File: config.mk
export PLATFORM = asap7
export DESIGN_NAME = interval_timer
export DESIGN_NICKNAME = d
export VERILOG_FILES = /design/src/rtl/traffic_pkg.sv /design/src/rtl/tick_prescaler.sv /design/src/rtl/interval_timer.sv
export SDC_FILE = /design/constraint.sdc
export NUM_CORES = 1
export LEC_CHECK = 0
export BUFFER_PORTS_ARGS = -buffer_cell BUFx2_ASAP7_75t_R
export CAP_MARGIN = 20
export CORE_MARGIN = 0.5
export CORE_UTILIZATION = 40
export CORNER = TC
export DETAILED_ROUTE_END_ITERATION = 16
export GPL_TIMING_DRIVEN = 1
export PLACE_DENSITY = 0.71
export SETUP_SLACK_MARGIN = 5.0
export SLEW_MARGIN = 20
export SYNTH_ARGS = -nofsm -noshare
export SYNTH_HDL_FRONTEND = slang
export SYNTH_SLANG_ARGS = --single-unit
export TNS_END_PERCENT = 10
File: constraint.sdc
# times in ps, capacitances in fF
create_clock -name clk -period 200 [get_ports clk]
set_input_delay 30 -clock clk [delete_from_list [all_inputs] [get_ports clk]]
set_output_delay 30 -clock clk [all_outputs]
set_load 2 [all_outputs]
File: src/rtl/traffic_pkg.sv
// Shared definitions for the traffic controller blocks: value width,
// timer state encoding and default prescaler divisor.
package traffic_pkg;

    localparam int unsigned VALUE_W          = 4;
    localparam int unsigned TICK_DIV_DEFAULT = 50;

    typedef enum logic {
        StIdle,
        StCount
    } timer_state_e;

endpackage

File: src/rtl/tick_prescaler.sv
// Free-running divide-by-TICK_DIV counter with enable and synchronous clear.
// Emits a single-cycle tick on the last count of each period.
module tick_prescaler #(
    parameter int unsigned TICK_DIV = 50
) (
    input  logic clk,
    input  logic sys_reset,
    input  logic en,
    input  logic clr,
    output logic tick
);

    localparam int unsigned CntW = (TICK_DIV > 1) ? $clog2(TICK_DIV) : 1;
    localparam logic [CntW-1:0] CntLast = CntW'(TICK_DIV - 1);

    logic [CntW-1:0] count_q, count_d;

    assign tick = en && (count_q == CntLast);

    always_comb begin
        count_d = count_q;
        if (clr) begin
            count_d = '0;
        end else if (en) begin
            count_d = (count_q == CntLast) ? '0 : count_q + 1'b1;
        end
    end

    always_ff @(posedge clk or negedge sys_reset) begin
        if (!sys_reset) begin
            count_q <= '0;
        end else begin
            count_q <= count_d;
        end
    end

endmodule

File: src/rtl/interval_timer.sv
// Loads an interval in seconds on start_timer, counts it down using a
// prescaled tick and pulses expired for one cycle when it reaches zero.
module interval_timer #(
    parameter int unsigned TICK_DIV = traffic_pkg::TICK_DIV_DEFAULT,
    parameter int unsigned VALUE_W  = traffic_pkg::VALUE_W
) (
    input  logic               clk,
    input  logic               sys_reset,
    input  logic [VALUE_W-1:0] value_in,
    input  logic               start_timer,
    input  logic               prg_sync_in,
    output logic               busy,
    output logic [VALUE_W-1:0] remaining,
    output logic               expired
);

    import traffic_pkg::*;

    timer_state_e       state_q, state_d;
    logic [VALUE_W-1:0] remaining_q, remaining_d;
    logic               expired_q, expired_d;
    logic               tick;
    logic               start_ok;
    logic               presc_clr;

    // Reprogramming beats a simultaneous start.
    assign start_ok  = start_timer && !prg_sync_in;
    assign presc_clr = prg_sync_in || start_timer;

    tick_prescaler #(
        .TICK_DIV (TICK_DIV)
    ) u_prescaler (
        .clk       (clk),
        .sys_reset (sys_reset),
        .en        (state_q == StCount),
        .clr       (presc_clr),
        .tick      (tick)
    );

    always_comb begin
        state_d     = state_q;
        remaining_d = remaining_q;
        expired_d   = 1'b0;
        if (prg_sync_in) begin
            state_d     = StIdle;
            remaining_d = '0;
        end else if (start_ok) begin
            remaining_d = value_in;
            if (value_in != '0) begin
                state_d = StCount;
            end else begin
                state_d   = StIdle;
                expired_d = 1'b1;
            end
        end else if (tick) begin
            if (remaining_q > VALUE_W'(1)) begin
                remaining_d = remaining_q - 1'b1;
            end else begin
                remaining_d = '0;
                expired_d   = 1'b1;
                state_d     = StIdle;
            end
        end
    end

    always_ff @(posedge clk or negedge sys_reset) begin
        if (!sys_reset) begin
            state_q     <= StIdle;
            remaining_q <= '0;
            expired_q   <= 1'b0;
        end else begin
            state_q     <= state_d;
            remaining_q <= remaining_d;
            expired_q   <= expired_d;
        end
    end

    assign busy      = (state_q == StCount);
    assign remaining = remaining_q;
    assign expired   = expired_q;

endmodule

==> impl_metrics.ini, run 1 <==
[sta]
timing.final.hold_violations = 0
setup_viol = 9
hold-worst-slack_ps = 1.58
measured_slew_at_the_worst_slew_check_pin_ps = 53.0
final-max-slew-violation-count = 0
relative_max_transition_margin = 0.834
timing.setup.tns_ps = -41.4
fin_crit_sh = 1.03
worst_slack_ps = -5.98
clock.fmax_mhz = 4850
timing.clock.skew_ps = 3.05
min_period_ps = 206
setup_repair_after_global_routing_missed_its_margin = yes

[placed_design]
routabilityCongestion = 0.542
place.detailed.instances = 144
numPortBuffers = 13
detailed_placement_wirelength_estimate_um = 149

[worst_setup_path]
critPathCaptureType = flip-flop
worst_ep_required_time_ps = 234
worst-path-max-fanout = 5
critical_path_arrival_ps = 240
critical_path_class = reg -> reg
timing.critical_path.from_type = flip-flop

[clock_network]
root_buffer = BUFx2
worst_setup_hold_path_clk_slew_ps = 22
cts.htree.levels = 1
worst_skew_pair.late_latency_ps = 41
clk_path_buf_depth = 2
cts_inserted_buffers = 3
clock_tree_sinks = 12
tritoncts_clock_tree = done

[final_layout]
count_of_nets_after_finishing = 128
drive_above_1_share = 0.492
area_used_by_sequential_logic_in_the_layout_sq_um = 4.55
n_fill_cell = 141
final_util = 0.605
synthToLayoutAreaGrowth_pct = 40.3
multi_input_area_sq_um = 5.35
finish.cell_count_without_fillers = 154
insertedDiodeCount = 0

[die]
design.portCount = 14
start_util = 0.431
chipWidth_um = 6.15
core_area_sq_um = 24.7
num_rows = 18
die_y_um = 6.15
die_outline_area_sq_um = 37.9

[route]
num_vias = 877
finalWirelength_um = 197
wl_per_cell_um = 1.28
detailroute.wirelength.m4_um = 16
routed_via_count_divided_by_cell_count = 5.69
antenna_violating_nets_post_route = 0
m2_routed_length_um = 75
wl_m3_um = 97
drt_iter0_markers = 7
topRoutingLayerUsed = M5
first_pass_iters = 2
post_detailed_route_drc_marker_count = 0

[pwr]
power.static_leakage_nw = 12.3
vdd.ir_drop.worst_mv = 4.63
pwr_density_cell_mw_per_mm2 = 8450

[yosys]
synth_area_leaders = DFFASRHQNx1 43%, AO32x1 5.5%, INVx1 4.9%
synth_largest_area_cell = DFFASRHQNx1
yosys_reg_bits = 12
synth_flop_cell = DFFASRHQNx1
synthCells = 77
ys_top_cells_by_count = 12 x DFFASRHQNx1, 12 x INVx1, 5 x AO32x1, 5 x NOR2x1
synth_warnings = 1
async_flop_share = 1.00
synth.avg_cell_area_sq_um = 0.138
synth_cell_types = 25
syn_area_sq_um = 10.6
seq_total_area_yosys = 0.428
yosys.area.top_type_share = 0.428

[outcome]
failing_checks = setup timing
run_status = complete, but fails checks

[global_route]
first_global_vias = 839
pin_count_of_the_biggest_net_entering_global_routing = 13
grt_pass1_wl_um = 334
grt.total_usage = 0.0743
grt-ovfl-total = 0

[min_path]
worstHoldPathType = in -> async

[flow_run]
drv_cap = 0
stage by stage:
step,setup slack [ps],total power [mW],cell area (sq um)
after global placement,-4.72,0.0844,13.6
final,-5.98,0.126,14.9
after floorplan,-15.9,0.0746,11.1
after detailed placement,-7.35,0.0846,13.6
after CTS,-6.94,0.126,14.4
after global routing,-10.0,0.130,14.9
placed cells by master, fill, tap and decap left out, types with 4 or more instances in the layout:
master and n:
BUFx2 14, TIEHIx1 12, INVx1 9, AND3x1 4
DFFASRHQNx1 12, AO32x1 5, BUFx3 16, NOR2x1 4
OA211x2 4
timing repair:
action	CTS	global route
hold buffers	1	0
endpoints found under the setup margin	13	14
hold endpoints to repair	12	0
pin swaps	3	3
gates resized for setup	9	3
setup buffers	3	3
gates cloned	0	0
final timing paths:
path                                   startpoint                      to  slack [ps]  cells after the start
max                        u_prescaler.count_q[1]                    busy          -6                      5
min                                     sys_reset  u_prescaler.count_q[1]           2                      2
max reg2reg                u_prescaler.count_q[1]                    busy          -6                      5
min reg2reg                          remaining[3]            remaining[3]          83                      2
max in group asynchronous               sys_reset            remaining[2]         179                      2
min in group clk                      value_in[3]            remaining[3]          16                      2
metal layers:
metal / GRT usage / up-vias
M7: 0 / -
M1: - / 337
M3: 0.139 / 54
M2: 0.166 / 471
M5: 0.0402 / 0
M4: 0.0237 / 15
M6: 0 / 0
registers in the layout, summed over array words and instances, names as in the netlist:
| signal | flops |
|---|---|
| expired | 1 |
| u_prescaler.count_q | 6 |
| remaining | 4 |
| busy | 1 |
where the power goes:
group	switching (mW)	internal, mW	leakage (nW)
registers	0.00368	0.0473	1.80
clock network	0.0222	0.0155	0.205
logic	0.0186	0.0187	10.3
critical path, cell delays in order (launching register included):
cell,delay [ps]
DFFASRHQNx1,62
AND2x2,30
AND4x2,45
BUFx6f,22
NAND2x1,8
AO32x1,31
cell type report:
cell class	count	area share
clock buffers	3	0.0147
inverters	12	0.0391
multi-input cells	49	0.359
flip-flops and latches	12	0.305
well taps	36	0.0704
tie cells	12	0.0352
repair buffers	30	0.177
kinds of logic after synthesis:
logic type | Yosys count | synth area share
compound gates | 20 | 0.209
other cells | 1 | 0.00412
flops | 12 | 0.428
simple gates | 27 | 0.246
buf+inv | 15 | 0.0837
xor+xnor | 2 | 0.0302
Power figures use the tool's default switching activity.
==> run 2: changes to the inputs <==
ABC_AREA = 1   (was default)
PLACE_DENSITY = 0.7   (was 0.71)
==> run 2 against run 1 <==
Final cell count up 18%. Register-to-register slack about the same. Clock skew decreased by 0.47 ps. Wire length rose by 23%. Total power is 16% higher. Via count grew 11%. Combinational power grew 49%. The run still ends with setup timing unresolved. Synthesized cell count increased by 32%. Fmax is 0.61% lower. Hold slack improved by 1.2 ps.
==> impl_metrics.ini, run 2 <==
[placed_design]
place.detailed.instances = 176
routabilityCongestion = 0.503
numPortBuffers = 13
detailed_placement_wirelength_estimate_um = 195

[route]
drt_iter0_markers = 12
m2_routed_length_um = 88
detailroute.wirelength.m4_um = 16
wl_per_cell_um = 1.34
finalWirelength_um = 243
post_detailed_route_drc_marker_count = 0
routed_via_count_divided_by_cell_count = 5.36
wl_m3_um = 131
antenna_violating_nets_post_route = 0
num_vias = 975
first_pass_iters = 2

[worst_setup_path]
cp_slowest_cell = DFFASRHQNx1
rr_worst_depth = 6
critPathCaptureType = flip-flop
critical_path_class = reg -> reg
critical_path_arrival_ps = 233
worst-path-max-fanout = 4
worst_path_largest_cell_delay_ps = 78
worstPathCellList = INVx3, NAND2x2, NOR2x2, NAND3x1, NOR2x1, OAI21x1
worst_ep_required_time_ps = 226
timing.critical_path.from_type = flip-flop

[sta]
min_period_ps = 207
relative_max_transition_margin = 0.825
measured_slew_at_the_worst_slew_check_pin_ps = 55.9
fin_crit_sh = 1.04
clock.fmax_mhz = 4830
timing.clock.skew_ps = 2.57
setup_repair_after_global_routing_missed_its_margin = yes
setup_viol = 7
timing.final.hold_violations = 0
final-max-slew-violation-count = 0
worst_slack_ps = -7.24

[yosys]
synthCells = 102
yosys_reg_bits = 12
synth_flop_cell = DFFASRHQNx1
yosys.area.top_type_share = 0.343
seq_total_area_yosys = 0.343
syn_area_sq_um = 13.3
synth_cell_types = 24
synth_largest_area_cell = DFFASRHQNx1
synth_area_leaders = DFFASRHQNx1 34%, NAND2x1 11%, OAI21x1 9.7%
async_flop_share = 1.00
synthesized_area_fraction_occupied_by_ao_oa_aoi_and_oai_cells = 0.206
post_synth_xor_area_fraction = 0.0242
synth-adder-area-share = 0
synthSimpleGateAreaFrac = 0.342
synth_warnings = 1
synthMostInstantiatedCell = NAND2x1
ys_top_cells_by_count = 17 x NAND2x1, 12 x DFFASRHQNx1, 11 x OAI21x1
largest_family_of_logic_cells_by_synthesized_area = simple AND/OR/NAND/NOR gates
synth.avg_cell_area_sq_um = 0.130

[die]
core_area_sq_um = 32.1
num_rows = 21
start_util = 0.412
design.portCount = 14
die_outline_area_sq_um = 45.6
chipWidth_um = 6.76
die_y_um = 6.76

[final_layout]
largest_reg_flops = 6
count_of_nets_after_finishing = 150
n_fill_cell = 182
synthToLayoutAreaGrowth_pct = 29.6
layout.cells.most_common_list = 17 x NAND2x1, 14 x BUFx2, 12 x DFFASRHQNx1, 12 x TIEHIx1, 12 x BUFx3
layout_commonest_cell = NAND2x1
finish.cell_count_without_fillers = 182
drive_above_1_share = 0.336
max_flop_register = u_prescaler.count_q
area_used_by_sequential_logic_in_the_layout_sq_um = 4.55
insertedDiodeCount = 0
multi_input_area_sq_um = 7.58
final_util = 0.534

[clock_network]
worst_setup_hold_path_clk_slew_ps = 23
root_buffer = BUFx2
tritoncts_clock_tree = done
worst_skew_pair.late_latency_ps = 40
cts.htree.levels = 1
clock_tree_sinks = 12
cts_inserted_buffers = 3
clk_path_buf_depth = 2

[flow_run]
drv_cap = 0

[pwr]
pwr_density_cell_mw_per_mm2 = 8530
power.static_leakage_nw = 12.7
vdd.ir_drop.worst_mv = 3.53

[global_route]
pin_count_of_the_biggest_net_entering_global_routing = 13
first_global_vias = 971
grt-ovfl-total = 0
grt.total_usage = 0.0740
grt_pass1_wl_um = 404

[outcome]
failing_checks = setup timing
run_status = complete, but fails checks

[min_path]
worstHoldPathType = in -> async
[run 2: changes by cell type after synthesis, sizes merged, moves of 2 or more]
cell	delta
AO32	-6
AOI21	+6
NAND2	+16
OA211	-4
BUF	-2
OR2	-4
INV	+6
OR4	-2
OA21	-2
OAI21	+8
NOR2	+8
[run 2: worst max-delay path, delay by kind of cell, from the launching register on]
kind,cells,cell delay (ps)
AND/OR/NAND/NOR,4,83
buffers and inverters,1,16
AO/OA/AOI/OAI,1,14
flip-flops,1,78
[run 2: where the power goes]
group,switching [mW],internal [mW],total [mW]
Sequential,0.00414,0.0481,0.0523
Clock,0.0230,0.0155,0.0386
Combinational,0.0328,0.0229,0.0557
Total,0.0600,0.0866,0.147
[run 2: what timing repair did]
action	4_1_cts	5_1_grt
pin swaps	1	2
setup buffers	2	0
hold buffers	1	0
endpoints found under the hold margin	12	0
endpoints found under the setup margin	10	12
resized for setup	2	3
[run 2: per-layer routing]
layer | track usage | vias up | part of all wire
M6 | 0 | 0 | 0
M2 | 0.157 | 528 | 0.36
M7 | 0 | - | 0
M1 | - | 388 | -
M4 | 0.0174 | 14 | 0.066
M3 | 0.164 | 45 | 0.54
M5 | 0.0208 | 0 | 0.029
[run 2: final timing paths]
check | slack [ps] | to | from
max | -7 | remaining[3] | u_prescaler.count_q[0]
min | 3 | u_prescaler.count_q[4] | sys_reset
max reg2reg | -7 | remaining[3] | u_prescaler.count_q[0]
min reg2reg | 78 | remaining[2] | remaining[2]
max in group asynchronous | 180 | u_prescaler.count_q[1] | sys_reset
min in group clk | 13 | remaining[3] | value_in[3]
[run 2: area by class of cell]
type | count | area share
Inverter | 18 | 0.0543
Tap cell | 42 | 0.0713
Multi-Input combinational cell | 70 | 0.441
Clock buffer | 3 | 0.0127
Sequential cell | 12 | 0.265
Timing Repair Buffer | 25 | 0.125
Tie cell | 12 | 0.0306
[run 2: cell families (layout without fill, tap and decap cells)]
kind of cell              Yosys count  in the layout
AOI/OAI and AO/OA                  23             23
xor gates and xnor gates            2              2
buffers and inverters              19             46
DFF                                12             12
other                               1             12
and+or+nand+nor                    45             45
[run 2: metrics by stage]
step                area (sq um)  hold slack, ps  TNS, ps  power (mW)  setup slack (ps)
global route                17.2            3.29    -97.6       0.152             -16.1
global placement            16.5            36.6    -19.1       0.105             -4.97
CTS                         17.0            3.69    -33.7       0.145             -6.85
detailed placement          16.5            36.6    -34.8       0.106             -8.89
floorplan                   13.7            8.84    -6.96      0.0919             -3.90
finish                      17.2            2.81    -37.3       0.147             -7.24
==> run 3: changes to the inputs <==
SETUP_SLACK_MARGIN = 15.0   (was 5.0)
==> run 3 against run 2 <==
Final cell count stayed put. Sequential power hardly changed. Fmax is 0.30% higher. Register-to-register slack hardly changed. Via count is 0.72% lower. Sequential cell count stayed put. The flow still finishes with violations (setup timing). Non-clock buffer count stayed put. Design area is 0.17% higher. Sequential share of layout area hardly changed.
==> impl_metrics.ini, run 3 (synthesis gave the netlist of run 2 again) <==
[sta]
timing.final.hold_violations = 0
worst_slack_ps = -6.62
setup_viol = 7
clock.fmax_mhz = 4840
setup_repair_after_global_routing_missed_its_margin = yes
measured_slew_at_the_worst_slew_check_pin_ps = 55.8
min_period_ps = 207
hold-worst-slack_ps = 2.89
relative_max_transition_margin = 0.826
final-max-slew-violation-count = 0
fin_crit_sh = 1.03
timing.clock.skew_ps = 2.63

[pwr]
power.sequential.fraction = 0.355
switching_power_mw = 0.0600
vdd.ir_drop.worst_mv = 3.54
power.clock.fraction = 0.263
cell_internal_pwr_mw = 0.0870
pwr_density_cell_mw_per_mm2 = 8540
power.static_leakage_nw = 12.8
netSwitchingFraction = 0.408
p_comb_frac = 0.382

[die]
num_rows = 21
core_area_sq_um = 32.1
chipWidth_um = 6.76
die_outline_area_sq_um = 45.6
die_y_um = 6.76
design.portCount = 14
start_util = 0.412

[final_layout]
layout.cells.most_common_list = 17 x NAND2x1, 14 x BUFx3, 12 x DFFASRHQNx1, 12 x TIEHIx1, 12 x BUFx2
insertedDiodeCount = 0
final_design_area_no_fill_sq_um = 17.2
finish.cell_count_without_fillers = 182
drive_above_1_share = 0.336
max_flop_register = u_prescaler.count_q
count_of_nets_after_finishing = 150
synthToLayoutAreaGrowth_pct = 29.8
largest_reg_flops = 6
layout_commonest_cell = NAND2x1

[outcome]
run_status = complete, but fails checks
failing_checks = setup timing

[route]
antenna_violating_nets_post_route = 0
first_pass_iters = 2
routed_via_count_divided_by_cell_count = 5.32
finalWirelength_um = 244
num_vias = 968
post_detailed_route_drc_marker_count = 0
drt_iter0_markers = 4
wl_per_cell_um = 1.34

[global_route]
first_global_vias = 973
grt.total_usage = 0.0740
grt_pass1_wl_um = 404
grt-ovfl-total = 0
pin_count_of_the_biggest_net_entering_global_routing = 13

[worst_setup_path]
worst-path-max-fanout = 4
critical_path_arrival_ps = 233
critical_path_class = reg -> reg
worst_ep_required_time_ps = 226
flop2flop_setup_slack_ps = -7
timing.critical_path.from_type = flip-flop
critPathCaptureType = flip-flop

[min_path]
worstHoldPathType = in -> async

[clock_network]
root_buffer = BUFx2
worst_setup_hold_path_clk_slew_ps = 23
cts.htree.levels = 1
clock_tree_sinks = 12
worst_skew_pair.late_latency_ps = 40
tritoncts_clock_tree = done
cts_inserted_buffers = 3
clk_path_buf_depth = 2

[placed_design]
dpl-instance-area_sq_um = 16.5
routabilityCongestion = 0.503
detailed_placement_wirelength_estimate_um = 195
numPortBuffers = 13
place.detailed.instances = 176

[flow_run]
drv_cap = 0
==> run 3: cell types whose count changed in the layout (fill, tap and decap cells not counted) <==
cell   previous run  this run
BUFx3            12        14
BUFx2            14        12
==> run 3: final cells by class <==
cell class | instances | area [sq um]
tie | 12 | 0.525
clock buffer | 3 | 0.219
multi-input combinational | 70 | 7.58
timing repair buffer | 25 | 2.17
fill | 183 | 14.9
inverter | 18 | 0.933
sequential | 12 | 4.55
tap | 42 | 1.22
==> run 3: routing by layer <==
layer  GRT usage  routed length [um]
M6             0                   0
M3         0.164                 130
M7             0                   0
M5        0.0208                   7
M4        0.0174                  14
M2         0.157                  91
==> run 3: worst max-delay path, cell delays in order (launching register included) <==
cell and delay (ps):
DFFASRHQNx1 78, INVx3 16, NAND2x2 15, NOR2x2 17, NAND3x1 32, NOR2x1 19
OAI21x1 14
==> run 3: what timing repair did <==
item | 4_1_cts | 5_1_grt
hold buffers | 1 | 0
gates cloned | 0 | 0
resized for setup | 3 | 4
hold endpoints to repair | 12 | 0
setup buffers | 2 | 0
endpoints found under the setup margin | 14 | 15
pin swaps | 3 | 4
==> run 3: power by group through the flow <==
stage / registers [mW] / clock network, mW / logic (mW)
3_5_place_dp: 0.0538 / 0 / 0.0521
5_1_grt: 0.0524 / 0.0406 / 0.0591
6_report: 0.0523 / 0.0386 / 0.0561
2_1_floorplan: 0.0533 / 0 / 0.0386
3_3_place_gp: 0.0537 / 0 / 0.0516
4_1_cts: 0.0522 / 0.0387 / 0.0544
==> run 3: worst paths after layout <==
check	from	endpoint	cells after the start
setup / recovery	u_prescaler.count_q[0]	remaining[3]	6
hold / removal	sys_reset	u_prescaler.count_q[4]	2
setup reg to reg	u_prescaler.count_q[0]	remaining[3]	6
hold reg to reg	remaining[2]	remaining[2]	3
max in group asynchronous	sys_reset	u_prescaler.count_q[1]	2
min in group clk	value_in[3]	remaining[3]	3
==> run 3: through the flow <==
stage	setup slack [ps]	setup TNS, ps	util	power [mW]
global route	-15.5	-96.3	0.535	0.152
finish	-6.62	-34.2	0.535	0.147
floorplan	-3.90	-6.96	-	0.0919
detailed placement	-8.89	-34.8	0.515	0.106
global placement	-4.97	-19.1	0.515	0.105
CTS	-6.85	-33.7	0.531	0.145
